`config.mk`:
```
export PLATFORM = ihp-sg13g2
export DESIGN_NAME = fifo_to_packet
export DESIGN_NICKNAME = d
export VERILOG_FILES = /design/src/rtl/fifo_to_packet_pkg.sv /design/src/rtl/fifo_to_packet.sv
export SDC_FILE = /design/constraint.sdc
export NUM_CORES = 1
export LEC_CHECK = 0
export BUFFER_PORTS_ARGS = -buffer_cell sg13g2_buf_2
export CORE_UTILIZATION = 55
export DETAILED_ROUTE_END_ITERATION = 8
export PLACE_DENSITY_LB_ADDON = 0.08
export SETUP_SLACK_MARGIN = 0.2
export SLEW_MARGIN = 20
export SYNTH_ARGS = -nofsm -noshare
export SYNTH_HDL_FRONTEND = slang
export SYNTH_SLANG_ARGS = --single-unit
```
`constraint.sdc`:
```
create_clock -name iClk -period 1.4 [get_ports iClk]
set_input_delay 0.42 -clock iClk [delete_from_list [all_inputs] [get_ports iClk]]
set_output_delay 0.42 -clock iClk [all_outputs]
set_load 0.05 [all_outputs]
```
`src/rtl/fifo_to_packet_pkg.sv`:
```
// Shared definitions for the FIFO packet writer/reader pair: FSM encoding and
// the counter-width helper.
package fifo_to_packet_pkg;

    typedef enum logic [1:0] {
        IDLE  = 2'd0,
        FILL  = 2'd1,
        HOLD  = 2'd2,
        ERROR = 2'd3
    } state_t;

    // Bits needed to count 0..maxVal, never less than one bit.
    function automatic int cntWidth(input int maxVal);
        return (maxVal < 1) ? 1 : $clog2(maxVal + 1);
    endfunction

endpackage

```
`src/rtl/fifo_to_packet.sv`:
```
// Drains fixed-size words from a synchronous FIFO read port and assembles them,
// lowest word first, into one wide packet offered on a valid/ready interface.
module fifo_to_packet
    import fifo_to_packet_pkg::*;
#(
    parameter int pPacketSize    = 4,
    parameter int pFifoDataWidth = 1,
    parameter int pTimeout       = 256
) (
    input  logic                        iClk,
    input  logic                        iRst,
    output logic                        oRdEn,
    input  logic                        iRdEmpty,
    input  logic [8*pFifoDataWidth-1:0] iRdData,
    output logic [8*pPacketSize-1:0]    oPacketData,
    output logic                        oPacketValid,
    input  logic                        iPacketReady,
    output logic                        oErr,
    output logic [1:0]                  oState
);

    localparam int N  = pPacketSize / pFifoDataWidth;
    localparam int W  = 8 * pFifoDataWidth;
    localparam int P  = 8 * pPacketSize;
    localparam int CW = cntWidth(N);
    localparam int TW = cntWidth(pTimeout);

    state_t        state;
    state_t        stateNext;
    logic [CW-1:0] rIssued;
    logic [CW-1:0] rCap;
    logic          rRdValid;
    logic [TW-1:0] rIdleCnt;
    logic [P-1:0]  rPacketData;

    logic          rdEn;
    logic          lastCap;
    logic          idleCycle;
    logic          timeoutHit;
    logic          handshake;

    // Handshake: the packet transfers on any cycle with oPacketValid && iPacketReady;
    // oPacketValid never drops and oPacketData never changes until that transfer.
    always_comb begin
        rdEn       = ((state == IDLE) || (state == FILL)) && !iRdEmpty
                     && (rIssued < CW'(N)) && !iRst;
        lastCap    = rRdValid && (rCap == CW'(N - 1));
        idleCycle  = (state == FILL) && !rdEn && !rRdValid;
        timeoutHit = (pTimeout != 0) && idleCycle && (rIdleCnt == TW'(pTimeout - 1));
        handshake  = (state == HOLD) && iPacketReady;
        stateNext  = state;
        unique case (state)
            IDLE:    if (rdEn) stateNext = FILL;
            FILL: begin
                if (lastCap)         stateNext = HOLD;
                else if (timeoutHit) stateNext = ERROR;
            end
            HOLD:    if (handshake) stateNext = IDLE;
            ERROR:   stateNext = IDLE;
            default: stateNext = IDLE;
        endcase
    end

    always_ff @(posedge iClk) begin
        if (iRst) begin
            state       <= IDLE;
            rIssued     <= '0;
            rCap        <= '0;
            rRdValid    <= 1'b0;
            rPacketData <= '0;
        end else begin
            state    <= stateNext;
            rRdValid <= rdEn;
            if (state == ERROR) begin
                // Words already pulled from the FIFO are dropped, not rewound.
                rIssued     <= '0;
                rCap        <= '0;
                rPacketData <= '0;
            end else if (handshake) begin
                rIssued <= '0;
                rCap    <= '0;
            end else begin
                if (rdEn) begin
                    rIssued <= rIssued + CW'(1);
                end
                if (rRdValid) begin
                    rPacketData[int'(rCap)*W +: W] <= iRdData;
                    rCap                           <= rCap + CW'(1);
                end
            end
        end
    end

    // Counts FILL cycles with neither a read issued nor a word landing.
    always_ff @(posedge iClk) begin
        if (iRst || !idleCycle || timeoutHit) begin
            rIdleCnt <= '0;
        end else begin
            rIdleCnt <= rIdleCnt + TW'(1);
        end
    end

    assign oRdEn        = rdEn;
    assign oPacketData  = rPacketData;
    assign oPacketValid = (state == HOLD);
    assign oErr         = (state == ERROR);
    assign oState       = state;

endmodule

```
==> metrics.md, run 1 <==
| Metric | Value |
|---|---|
| Clk pwr share | `21.0%` |
| Final WS setup | `182 ps` |
| Total I/O pin count | `49` |
| Ratio of cells with drive above 1 in the final layout | `22.0%` |
| Routed Antenna Nets | `0` |
| Sequential fraction of the synthesis area | `59.8%` |
| Reg2Reg Depth | `5` |
| Port Buffers | `48` |
| Clk root buf | `buf_4` |
| Pin count of the biggest net entering global routing | `9` |
| R2R setup slack | `300 ps` |
| Tapcell Cnt | `0` |
| Syn_area_per_cell | `20.0 um^2` |
| Max-slew violations | `0` |
| Die Wd | `121 um` |
| Worst-path cell chain | `buf_16, nor4_2, buf_8` |
| HP Class | `register to register` |
| WS Path Type | `input pin to output port` |
| Status | `finished, final reports clean` |
| Worst-path fanout max | `2` |
| Worst vdd ir | `3.12 mV` |
| Sum Neg Setup Slack | `0 ps` |
| WHS Path Cells | `1` |
| Max-cap violations | `0` |
| H-tree depth | `3` |
| Synth Register Bits | `50` |
| Vias after detailed routing | `1648` |
| Vias in the first global route | `1702` |
| Sink Count | `50` |
| Total congestion overflow | `0` |
| CTS tree | `built` |
| CP required | `980 ps` |
| Clock tree buffer depth | `2` |
| Slew of the pin with the lowest slew margin | `208 ps` |
| Post-Syn Area | `0.00410 mm^2` |
| HP Start | `rIssued[2]` |
| Post-DP HPWL | `5380 um` |
| Initial antenna violation count | `0` |
| P_int | `2.28 mW` |
| Synth-to-Final Area Change | `26.8%` |
| Area fraction of the dominant cell type after synthesis | `59.8%` |
| Clk Latency, worst-skew pair | `230 ps` |
| Final WL | `6880 um` |
| Worst hold slack | `284 ps` |
| Num CTS Buffers | `9` |
| Post-synthesis cell count | `205` |
| Critical path's largest stage delay | `180 ps` |
| Highest-delay cell along the critical path | `nor4_2` |
| First-pass GRT wire length | `10800 um` |
| Core Box Area | `0.00715 mm^2` |
| GP Congestion | `0.507` |
| Vias per std cell | `5.02` |
| Synth warn | `1` |
| Setup crit end kind | `output port` |
| Top cells by area, synth | `dfrbpq_1 60%, mux2_1 7.1%, nand3_1 4.4%, o21ai_1 4.2%, and2_1 4.0%` |
| Top-count cell post-synth | `dfrbpq_1` |
| Die height | `121 um` |
| Worst r2r src | `rIdleCnt[0]` |
| Pwr/cell area | `522 mW/mm^2` |
| Finished Layout Cells | `328` |
| Fin crit period | `1220 ps` |
| Initial DRC count | `74` |
| Number of diodes | `0` |
| Nets@finish | `335` |
| Endpoints failing setup | `0` |
| Die Area | `0.0147 mm^2` |
| Most common flop cell mapped by yosys | `dfrbpq_1` |
| Reg2reg end | `rIdleCnt[2]` |
| Starting Density | `57.4%` |
| Final Hold Viols | `0` |
| Fill count | `333` |
| Comb pwr share | `6.2%` |
| RSZ-0062 raised after global routing | `true` |
| Dpl ws | `50.5 ps` |
| P_leak | `149 nW` |
| Fmax | `0.821 GHz` |
| Worst-path clk slew | `50 ps` |
| Max-fanout violation count | `0` |
| GRT Util Overall | `6.73%` |
| Cell taking the most area after synthesis | `dfrbpq_1` |
| Synth unique cells | `27` |
| Ratio of final minimum period to clock period | `87.0%` |
| Sw power | `433 uW` |
| CP arrival | `800 ps` |
| CP Launch Type | `input pin` |
| Slew margin rel. | `91.7%` |
| Top post-synthesis cells by count | `50 x dfrbpq_1, 20 x nand3_1, 19 x o21ai_1` |
| Hold Path End | `rRdValid` |
| Switching share of power | `15.9%` |
| Sequential Power Share | `72.8%` |
| Core Util, Final | `72.8%` |
| DRC Markers | `0` |
| Worst clock skew | `4.99 ps` |
| Number of iterations in the first detailed-routing pass | `4` |
| Routed len/inst | `21.0 um` |
| Row count | `22` |
| Hold buffer count at CTS | `0` |
| Placed cell count | `307` |
[area by class of cell]
type,instances,area [um^2],share of cell area (%)
tie,50,363,6.98
clock inverter,6,32.7,0.628
timing repair buffer,70,722,13.9
inverter,3,16.3,0.314
sequential,50,2450,47.2
clock buffer,10,138,2.65
multi-input combinational,139,1470,28.3
[registers in the layout, summed over array words and instances (netlist names)]
signal	flops
rIdleCnt	9
rCap	3
rRdValid	1
rIssued	3
oPacketData	32
oState	2
[worst max-delay path: cells and delay by family]
family,cells,cell delay [ps]
buffers and inverters,2,200
and+or+nand+nor,1,180
[metal layers]
layer | routed length, um | GRT usage, % | part of all wire [%] | vias to the layer above
Metal5 | 0 | 0 | 0 | -
Metal4 | 138 | 0 | 2.0 | 0
Metal2 | 3790 | 17.3 | 55 | 699
Metal3 | 2960 | 10.4 | 43 | 18
Metal1 | - | - | - | 931
[worst max-delay path by stage]
stage                            start         endpoint  slack, ps  cells after the start
after floorplan               iRdEmpty       rIssued[1]         60                      4
after global placement    iPacketReady  oPacketData[13]         90                      5
after detailed placement  iPacketReady  oPacketData[13]         50                      5
after CTS                     iRdEmpty            oRdEn        180                      3
after global routing         oState[0]     oPacketValid        160                      3
final                             iRst            oRdEn        180                      3
[cells in the final DEF, fill, tap and decap left out, types with 2 or more instances in the layout]
master,count
buf_4,12
dfrbpq_2,2
a21oi_1,3
nand4_1,4
nand2_1,13
nor2b_1,2
nor2_1,18
and4_2,2
nand3_1,20
nor4_1,3
o21ai_1,19
tiehi,50
dfrbpq_1,48
buf_2,49
inv_1,9
xor2_1,7
xnor2_1,5
and2_1,18
buf_1,14
mux2_1,16
buf_8,4
nand2b_1,3
[power groups by stage]
| stage | sequential, mW | combinational (mW) | clock [mW] |
|---|---|---|---|
| after floorplan | 2.03 | 0.0791 | 0 |
| after global placement | 2.00 | 0.154 | 0 |
| after detailed placement | 2.00 | 0.157 | 0 |
| after CTS | 1.98 | 0.165 | 0.584 |
| after global routing | 1.98 | 0.187 | 0.632 |
| final | 1.98 | 0.169 | 0.569 |
[cell families after synthesis]
family	count (synthesis)	synth area share (%)
AND/OR/NAND/NOR	88	19.3
buffers and inverters	15	4.25
flip-flops	50	59.8
other	1	0.177
multiplexers	16	7.08
AO/OA/AOI/OAI	23	5.13
XOR/XNOR	12	4.25
[metrics by stage]
step | area [um^2] | total power, mW
2_1_floorplan | 4460 | 2.11
3_3_place_gp | 4880 | 2.16
3_5_place_dp | 4890 | 2.16
4_1_cts | 5130 | 2.72
5_1_grt | 5200 | 2.80
6_report | 5200 | 2.71
[what timing repair did]
action                     CTS  global route
pin swaps                    1             4
setup endpoints to repair    3            25
setup buffers                1             4
resized for setup            7             6
Power figures use the tool's default switching activity.
==> run 2: changes to the inputs <==
--- a/config.mk
+++ b/config.mk
@@ -6,5 +6,7 @@
 export NUM_CORES = 1
 export LEC_CHECK = 0
+export ABC_CLOCK_PERIOD_IN_PS = 1400
 export BUFFER_PORTS_ARGS = -buffer_cell sg13g2_buf_2
+export CAP_MARGIN = 20
 export CORE_UTILIZATION = 55
 export DETAILED_ROUTE_END_ITERATION = 8
==> constraint.sdc (replaced) <==
create_clock -name iClk -period 1.4 [get_ports iClk]
set_input_delay 0.28 -clock iClk [delete_from_list [all_inputs] [get_ports iClk]]
set_output_delay 0.28 -clock iClk [all_outputs]
set_load 0.05 [all_outputs]
==> run 2 against run 1 <==
Clock skew shrank 0.73 ps. Worst hold slack lost 96 ps. Global-route usage down 0.11 points. Count of clock-buffer cells in the layout stayed put. Register-to-register slack improved by 20 ps. Non-clock buffer count increased by 1. Via count increased by 0.55%. Critical path depth unchanged. Final cell count rose by 0.30%. Clock power about the same. Highest routed layer unchanged.
==> metrics.md, run 2 (synthesized netlist as in run 1, its figures left out) <==
| Metric | Value |
|---|---|
| HP Class | `input pin to register` |
| Worst-path cell chain | `buf_2, nor4_2, buf_8` |
| Sum Neg Setup Slack | `0 ps` |
| Worst hold slack | `187 ps` |
| Post-DP HPWL | `5280 um` |
| Endpoints failing setup | `0` |
| Setup crit end kind | `output port` |
| Initial antenna violation count | `0` |
| Reg2Reg Depth | `5` |
| Worst-path clk slew | `50 ps` |
| Post-Layout Inst Area | `0.00514 mm^2` |
| Final WL | `6640 um` |
| GRT Util Overall | `6.62%` |
| Port Buffers | `48` |
| Fin crit period | `1120 ps` |
| Initial DRC count | `64` |
| Worst clock skew | `4.26 ps` |
| Die Wd | `121 um` |
| P_leak | `152 nW` |
| H-tree depth | `3` |
| Ratio of final minimum period to clock period | `80.3%` |
| First-pass GRT wire length | `10800 um` |
| Number of iterations in the first detailed-routing pass | `4` |
| Fill count | `337` |
| Most frequent cells in the layout | `52 x buf_2, 50 x tiehi, 49 x dfrbpq_1, 20 x nand3_1, 19 x o21ai_1` |
| WS Path Type | `register to output port` |
| RSZ-0062 raised after global routing | `false` |
| Max FFs per register | `32` |
| Row count | `22` |
| Slew of the pin with the lowest slew margin | `192 ps` |
| CP arrival | `840 ps` |
| Total congestion overflow | `0` |
| Vias after detailed routing | `1657` |
| Starting Density | `57.4%` |
| Critical path's largest stage delay | `210 ps` |
| Die Area | `0.0147 mm^2` |
| Placed cell area | `0.00491 mm^2` |
| Hold buffer count at CTS | `0` |
| Core Box Area | `0.00715 mm^2` |
| Number of diodes | `0` |
| Highest-delay cell along the critical path | `dfrbpq_2` |
| Fmax | `0.889 GHz` |
| Num CTS Buffers | `9` |
| CP Launch Type | `register` |
| Commonest non-fill, non-tap cell in the layout | `buf_2` |
| Routed Antenna Nets | `0` |
| R2R setup slack | `320 ps` |
| Final Power | `2.71 mW` |
| Nets@finish | `336` |
| WP buf/inv | `2` |
| CP required | `1120 ps` |
| Vias per std cell | `5.04` |
| Status | `finished, final reports clean` |
| Max-slew violations | `0` |
| Clk Latency, worst-skew pair | `230 ps` |
| Worst-path fanout max | `8` |
| Synth-to-Final Area Change | `25.4%` |
| GP Congestion | `0.501` |
| Stages on worst setup path | `3` |
| DRC Markers | `0` |
| Final Hold Viols | `0` |
| Worst vdd ir | `4.92 mV` |
| Pin count of the biggest net entering global routing | `9` |
| Routed len/inst | `20.2 um` |
| Clock tree buffer depth | `2` |
| WHS Path Cells | `2` |
| Tapcell Cnt | `0` |
| Vias in the first global route | `1809` |
| Pwr/cell area | `528 mW/mm^2` |
| Finished Layout Cells | `329` |
| Placed cell count | `309` |
| Max-cap violations | `0` |
| Ratio of cells with drive above 1 in the final layout | `21.3%` |
| Sink Count | `50` |
| CTS tree | `built` |
| Total I/O pin count | `49` |
| Max-fanout violation count | `0` |
| Die height | `121 um` |
| Clk root buf | `buf_4` |
| Crit path max-delay family | `buffers and inverters` |
| Slew margin rel. | `92.3%` |
run 2: changes by cell type in the layout (fill, tap and decap cells not counted):
cell      previous run  this run
buf_16               1         0
nor2_2               0         1
buf_8                4         3
dfrbpq_1            48        49
nor2b_2              1         0
nor2b_1              2         3
buf_4               12        10
nor2_1              18        17
dfrbpq_2             2         1
buf_1               14        16
buf_2               49        52
run 2: final timing paths:
check,end,from
worst max-delay path,oRdEn,oState[1]
worst min-delay path,rRdValid,iRdEmpty
worst max register to register,oPacketData[8],rRdValid
worst min register to register,oPacketData[7],oPacketData[7]
run 2: metrics by stage:
step                      utilization, %  setup WS, ps
after global placement              68.7          20.7
after floorplan                        -           157
after CTS                           71.4           182
after detailed placement            68.7         -14.7
after global routing                71.9           207
final                               71.9           275
run 2: layout make-up:
| class | instances | area (um^2) | area share (%) |
|---|---|---|---|
| clock buffers | 10 | 138 | 2.68 |
| clock inverters | 6 | 32.7 | 0.635 |
| inverters | 3 | 16.3 | 0.318 |
| multi-input cells | 139 | 1470 | 28.7 |
| flip-flops and latches | 50 | 2450 | 47.7 |
| tie cells | 50 | 363 | 7.06 |
| repair buffers | 71 | 666 | 13.0 |
run 2: worst register-to-register path, stage by stage, from the launching register on:
cell and delay (ps):
dfrbpq_1 180, nor2b_1 110, buf_1 110, and4_2 300
mux2_1 190, and2_1 70
run 2: per-layer routing:
layer	routed length, um	global-route usage, %	share of wire (%)
Metal5	0	0	0
Metal2	3520	16.2	53
Metal3	2950	10.9	44
Metal4	162	0	2.4
run 2: where the power goes:
part | internal, mW | switching (mW)
Sequential | 1.96 | 0.0125
Combinational | 0.0583 | 0.111
Clock | 0.258 | 0.311
Total | 2.28 | 0.435
run 2: timing repair:
item | in CTS | in global routing
gates resized for setup | 0 | 5
setup buffers | 2 | 2
setup endpoints to repair | 9 | 18
pin swaps | 2 | 3
==> run 3: changes to the inputs <==
- ABC_CLOCK_PERIOD_IN_PS: 1400 -> 940
- CORE_UTILIZATION: 55 -> 49
- clock period: 1.4 -> 0.94 ns (I/O delays scaled with it)
==> run 3 against run 2 <==
The run now ends with setup timing unresolved. Count of clock-buffer cells in the layout stayed put. Critical path type is now register to register. Setup slack worse by 430 ps. First-iteration DRC count is 140% higher. Via count is 21% higher.
==> metrics.md, run 3 (synthesized netlist as in run 1, its figures left out) <==
| Metric | Value |
|---|---|
| Reg2Reg Depth | `6` |
| WHS Path Cells | `2` |
| Ratio of final minimum period to clock period | `116%` |
| HP Start | `iRdEmpty` |
| CTS tree | `built` |
| Slew margin rel. | `90.3%` |
| Synth-to-Final Area Change | `64.0%` |
| Starting Density | `51.7%` |
| Hold buffer count at CTS | `0` |
| Max-slew violations | `0` |
| Vias after detailed routing | `2010` |
| DRC Markers | `0` |
| Row count | `23` |
| Port Buffers | `48` |
| HP Class | `input pin to register` |
| CP Launch Type | `register` |
| Worst-path fanout max | `8` |
| Endpoints failing setup | `46` |
| WL Metal2 | `6000 um` |
| Vias in the first global route | `1927` |
| Fin crit period | `1090 ps` |
| Die Wd | `126 um` |
| Number of iterations in the first detailed-routing pass | `4` |
| Sum Neg Setup Slack | `-3490 ps` |
| P_leak | `155 nW` |
| Worst vdd ir | `5.15 mV` |
| Final WL | `9860 um` |
| RSZ-0062 raised after global routing | `true` |
| Number of diodes | `0` |
| Nets@finish | `390` |
| Max-fanout violation count | `0` |
| Clock tree buffer depth | `2` |
| Core Util, Final | `84.8%` |
| Initial DRC count | `152` |
| Max FFs per register | `32` |
| Worst-path clk slew | `50 ps` |
| GRT Util Overall | `7.05%` |
| Reg2reg end | `oPacketData[6]` |
| Total I/O pin count | `49` |
| GP Congestion | `0.484` |
| CP required | `1030 ps` |
| Dpl ws | `-57.7 ps` |
| Worst r2r src | `oState[1]` |
| Post-DP HPWL | `5440 um` |
| Fmax | `0.914 GHz` |
| Pwr/cell area | `629 mW/mm^2` |
| H-tree depth | `3` |
| Failing checks | `setup timing` |
| Final WS setup | `-154 ps` |
| Die Area | `0.0160 mm^2` |
| Setup crit end kind | `register` |
| Most frequent cells in the layout | `52 x buf_8, 50 x tiehi, 44 x buf_1, 37 x dfrbpq_2, 22 x buf_2` |
| Vias per std cell | `5.25` |
| Initial antenna violation count | `0` |
| Routed Antenna Nets | `0` |
| Slew of the pin with the lowest slew margin | `243 ps` |
| Total congestion overflow | `0` |
| Num CTS Buffers | `9` |
| Metal3 wire length | `3630 um` |
| Sink Count | `50` |
| Final Power | `4.23 mW` |
| Clk root buf | `buf_4` |
| Multi-input gate area | `0.00158 mm^2` |
| Pin count of the biggest net entering global routing | `9` |
| DR WL Metal4 | `229 um` |
| Core Box Area | `0.00793 mm^2` |
| R2R setup slack | `-150 ps` |
| Die height | `126 um` |
| Fill count | `255` |
| Routed len/inst | `25.7 um` |
| Max-cap violations | `0` |
| Worst hold slack | `109 ps` |
| Status | `finished, violations left` |
| Tapcell Cnt | `0` |
| Clk Latency, worst-skew pair | `230 ps` |
| Ratio of cells with drive above 1 in the final layout | `41.3%` |
| Storage cell area | `0.00252 mm^2` |
| Final Hold Viols | `0` |
| First-pass GRT wire length | `12400 um` |
| Commonest non-fill, non-tap cell in the layout | `buf_8` |
| WS Path Type | `register to register` |
| Hold Path End | `rRdValid` |
| Worst clock skew | `5.91 ps` |
| CP arrival | `1190 ps` |
run 3: cell count changes in the layout (fill, tap and decap cells not counted), moves of 7 or more:
cell and change:
nor2_1 -8, buf_8 +49, nor2_2 +8, nand2_1 -11
buf_1 +28, buf_2 -30, nand2_2 +11, dfrbpq_2 +36
buf_16 +7, dfrbpq_1 -36
run 3: what timing repair did:
item | in CTS | in global routing
gates resized for setup | 123 | 46
setup buffers | 13 | 29
pin swaps | 13 | 29
endpoints found under the setup margin | 87 | 87
run 3: metal layers:
layer	track usage (%)	share of wire, %
Metal3	10.7	37
Metal4	0	2.3
Metal2	18.5	61
Metal5	0	0
run 3: report_power, final:
part           internal (mW)  switching [mW]  total [mW]
Sequential              2.93          0.0237        2.96
Combinational          0.185           0.208       0.393
Clock                  0.385           0.490       0.875
run 3: cell type report:
cell class / instances / area share [%]
flip-flops and latches: 50 / 37.4
tie cells: 50 / 5.40
repair buffers: 125 / 30.8
multi-input cells: 139 / 23.6
inverters: 3 / 0.243
clock buffers: 10 / 2.05
clock inverters: 6 / 0.486
run 3: worst max path at each step:
stage / cells after the start / from / to
after floorplan: 5 / oState[1] / rIssued[1]
after global placement: 5 / rRdValid / oPacketData[1]
after detailed placement: 5 / rRdValid / oPacketData[13]
after CTS: 3 / oState[1] / oRdEn
after global routing: 6 / oState[1] / oPacketData[6]
final: 6 / oState[1] / oPacketData[6]
run 3: through the flow:
stage               std cells  instance area [um^2]
floorplan                 254                  4570
global placement          325                  5160
detailed placement        325                  5160
CTS                       354                  6210
global route              383                  6720
finish                    383                  6720
run 3: critical path, stage by stage, from the launching register on:
cell	delay [ps]
dfrbpq_2	200
buf_2	80
nand3b_1	180
nand4_1	160
buf_4	160
nand3_1	100
o21ai_1	80
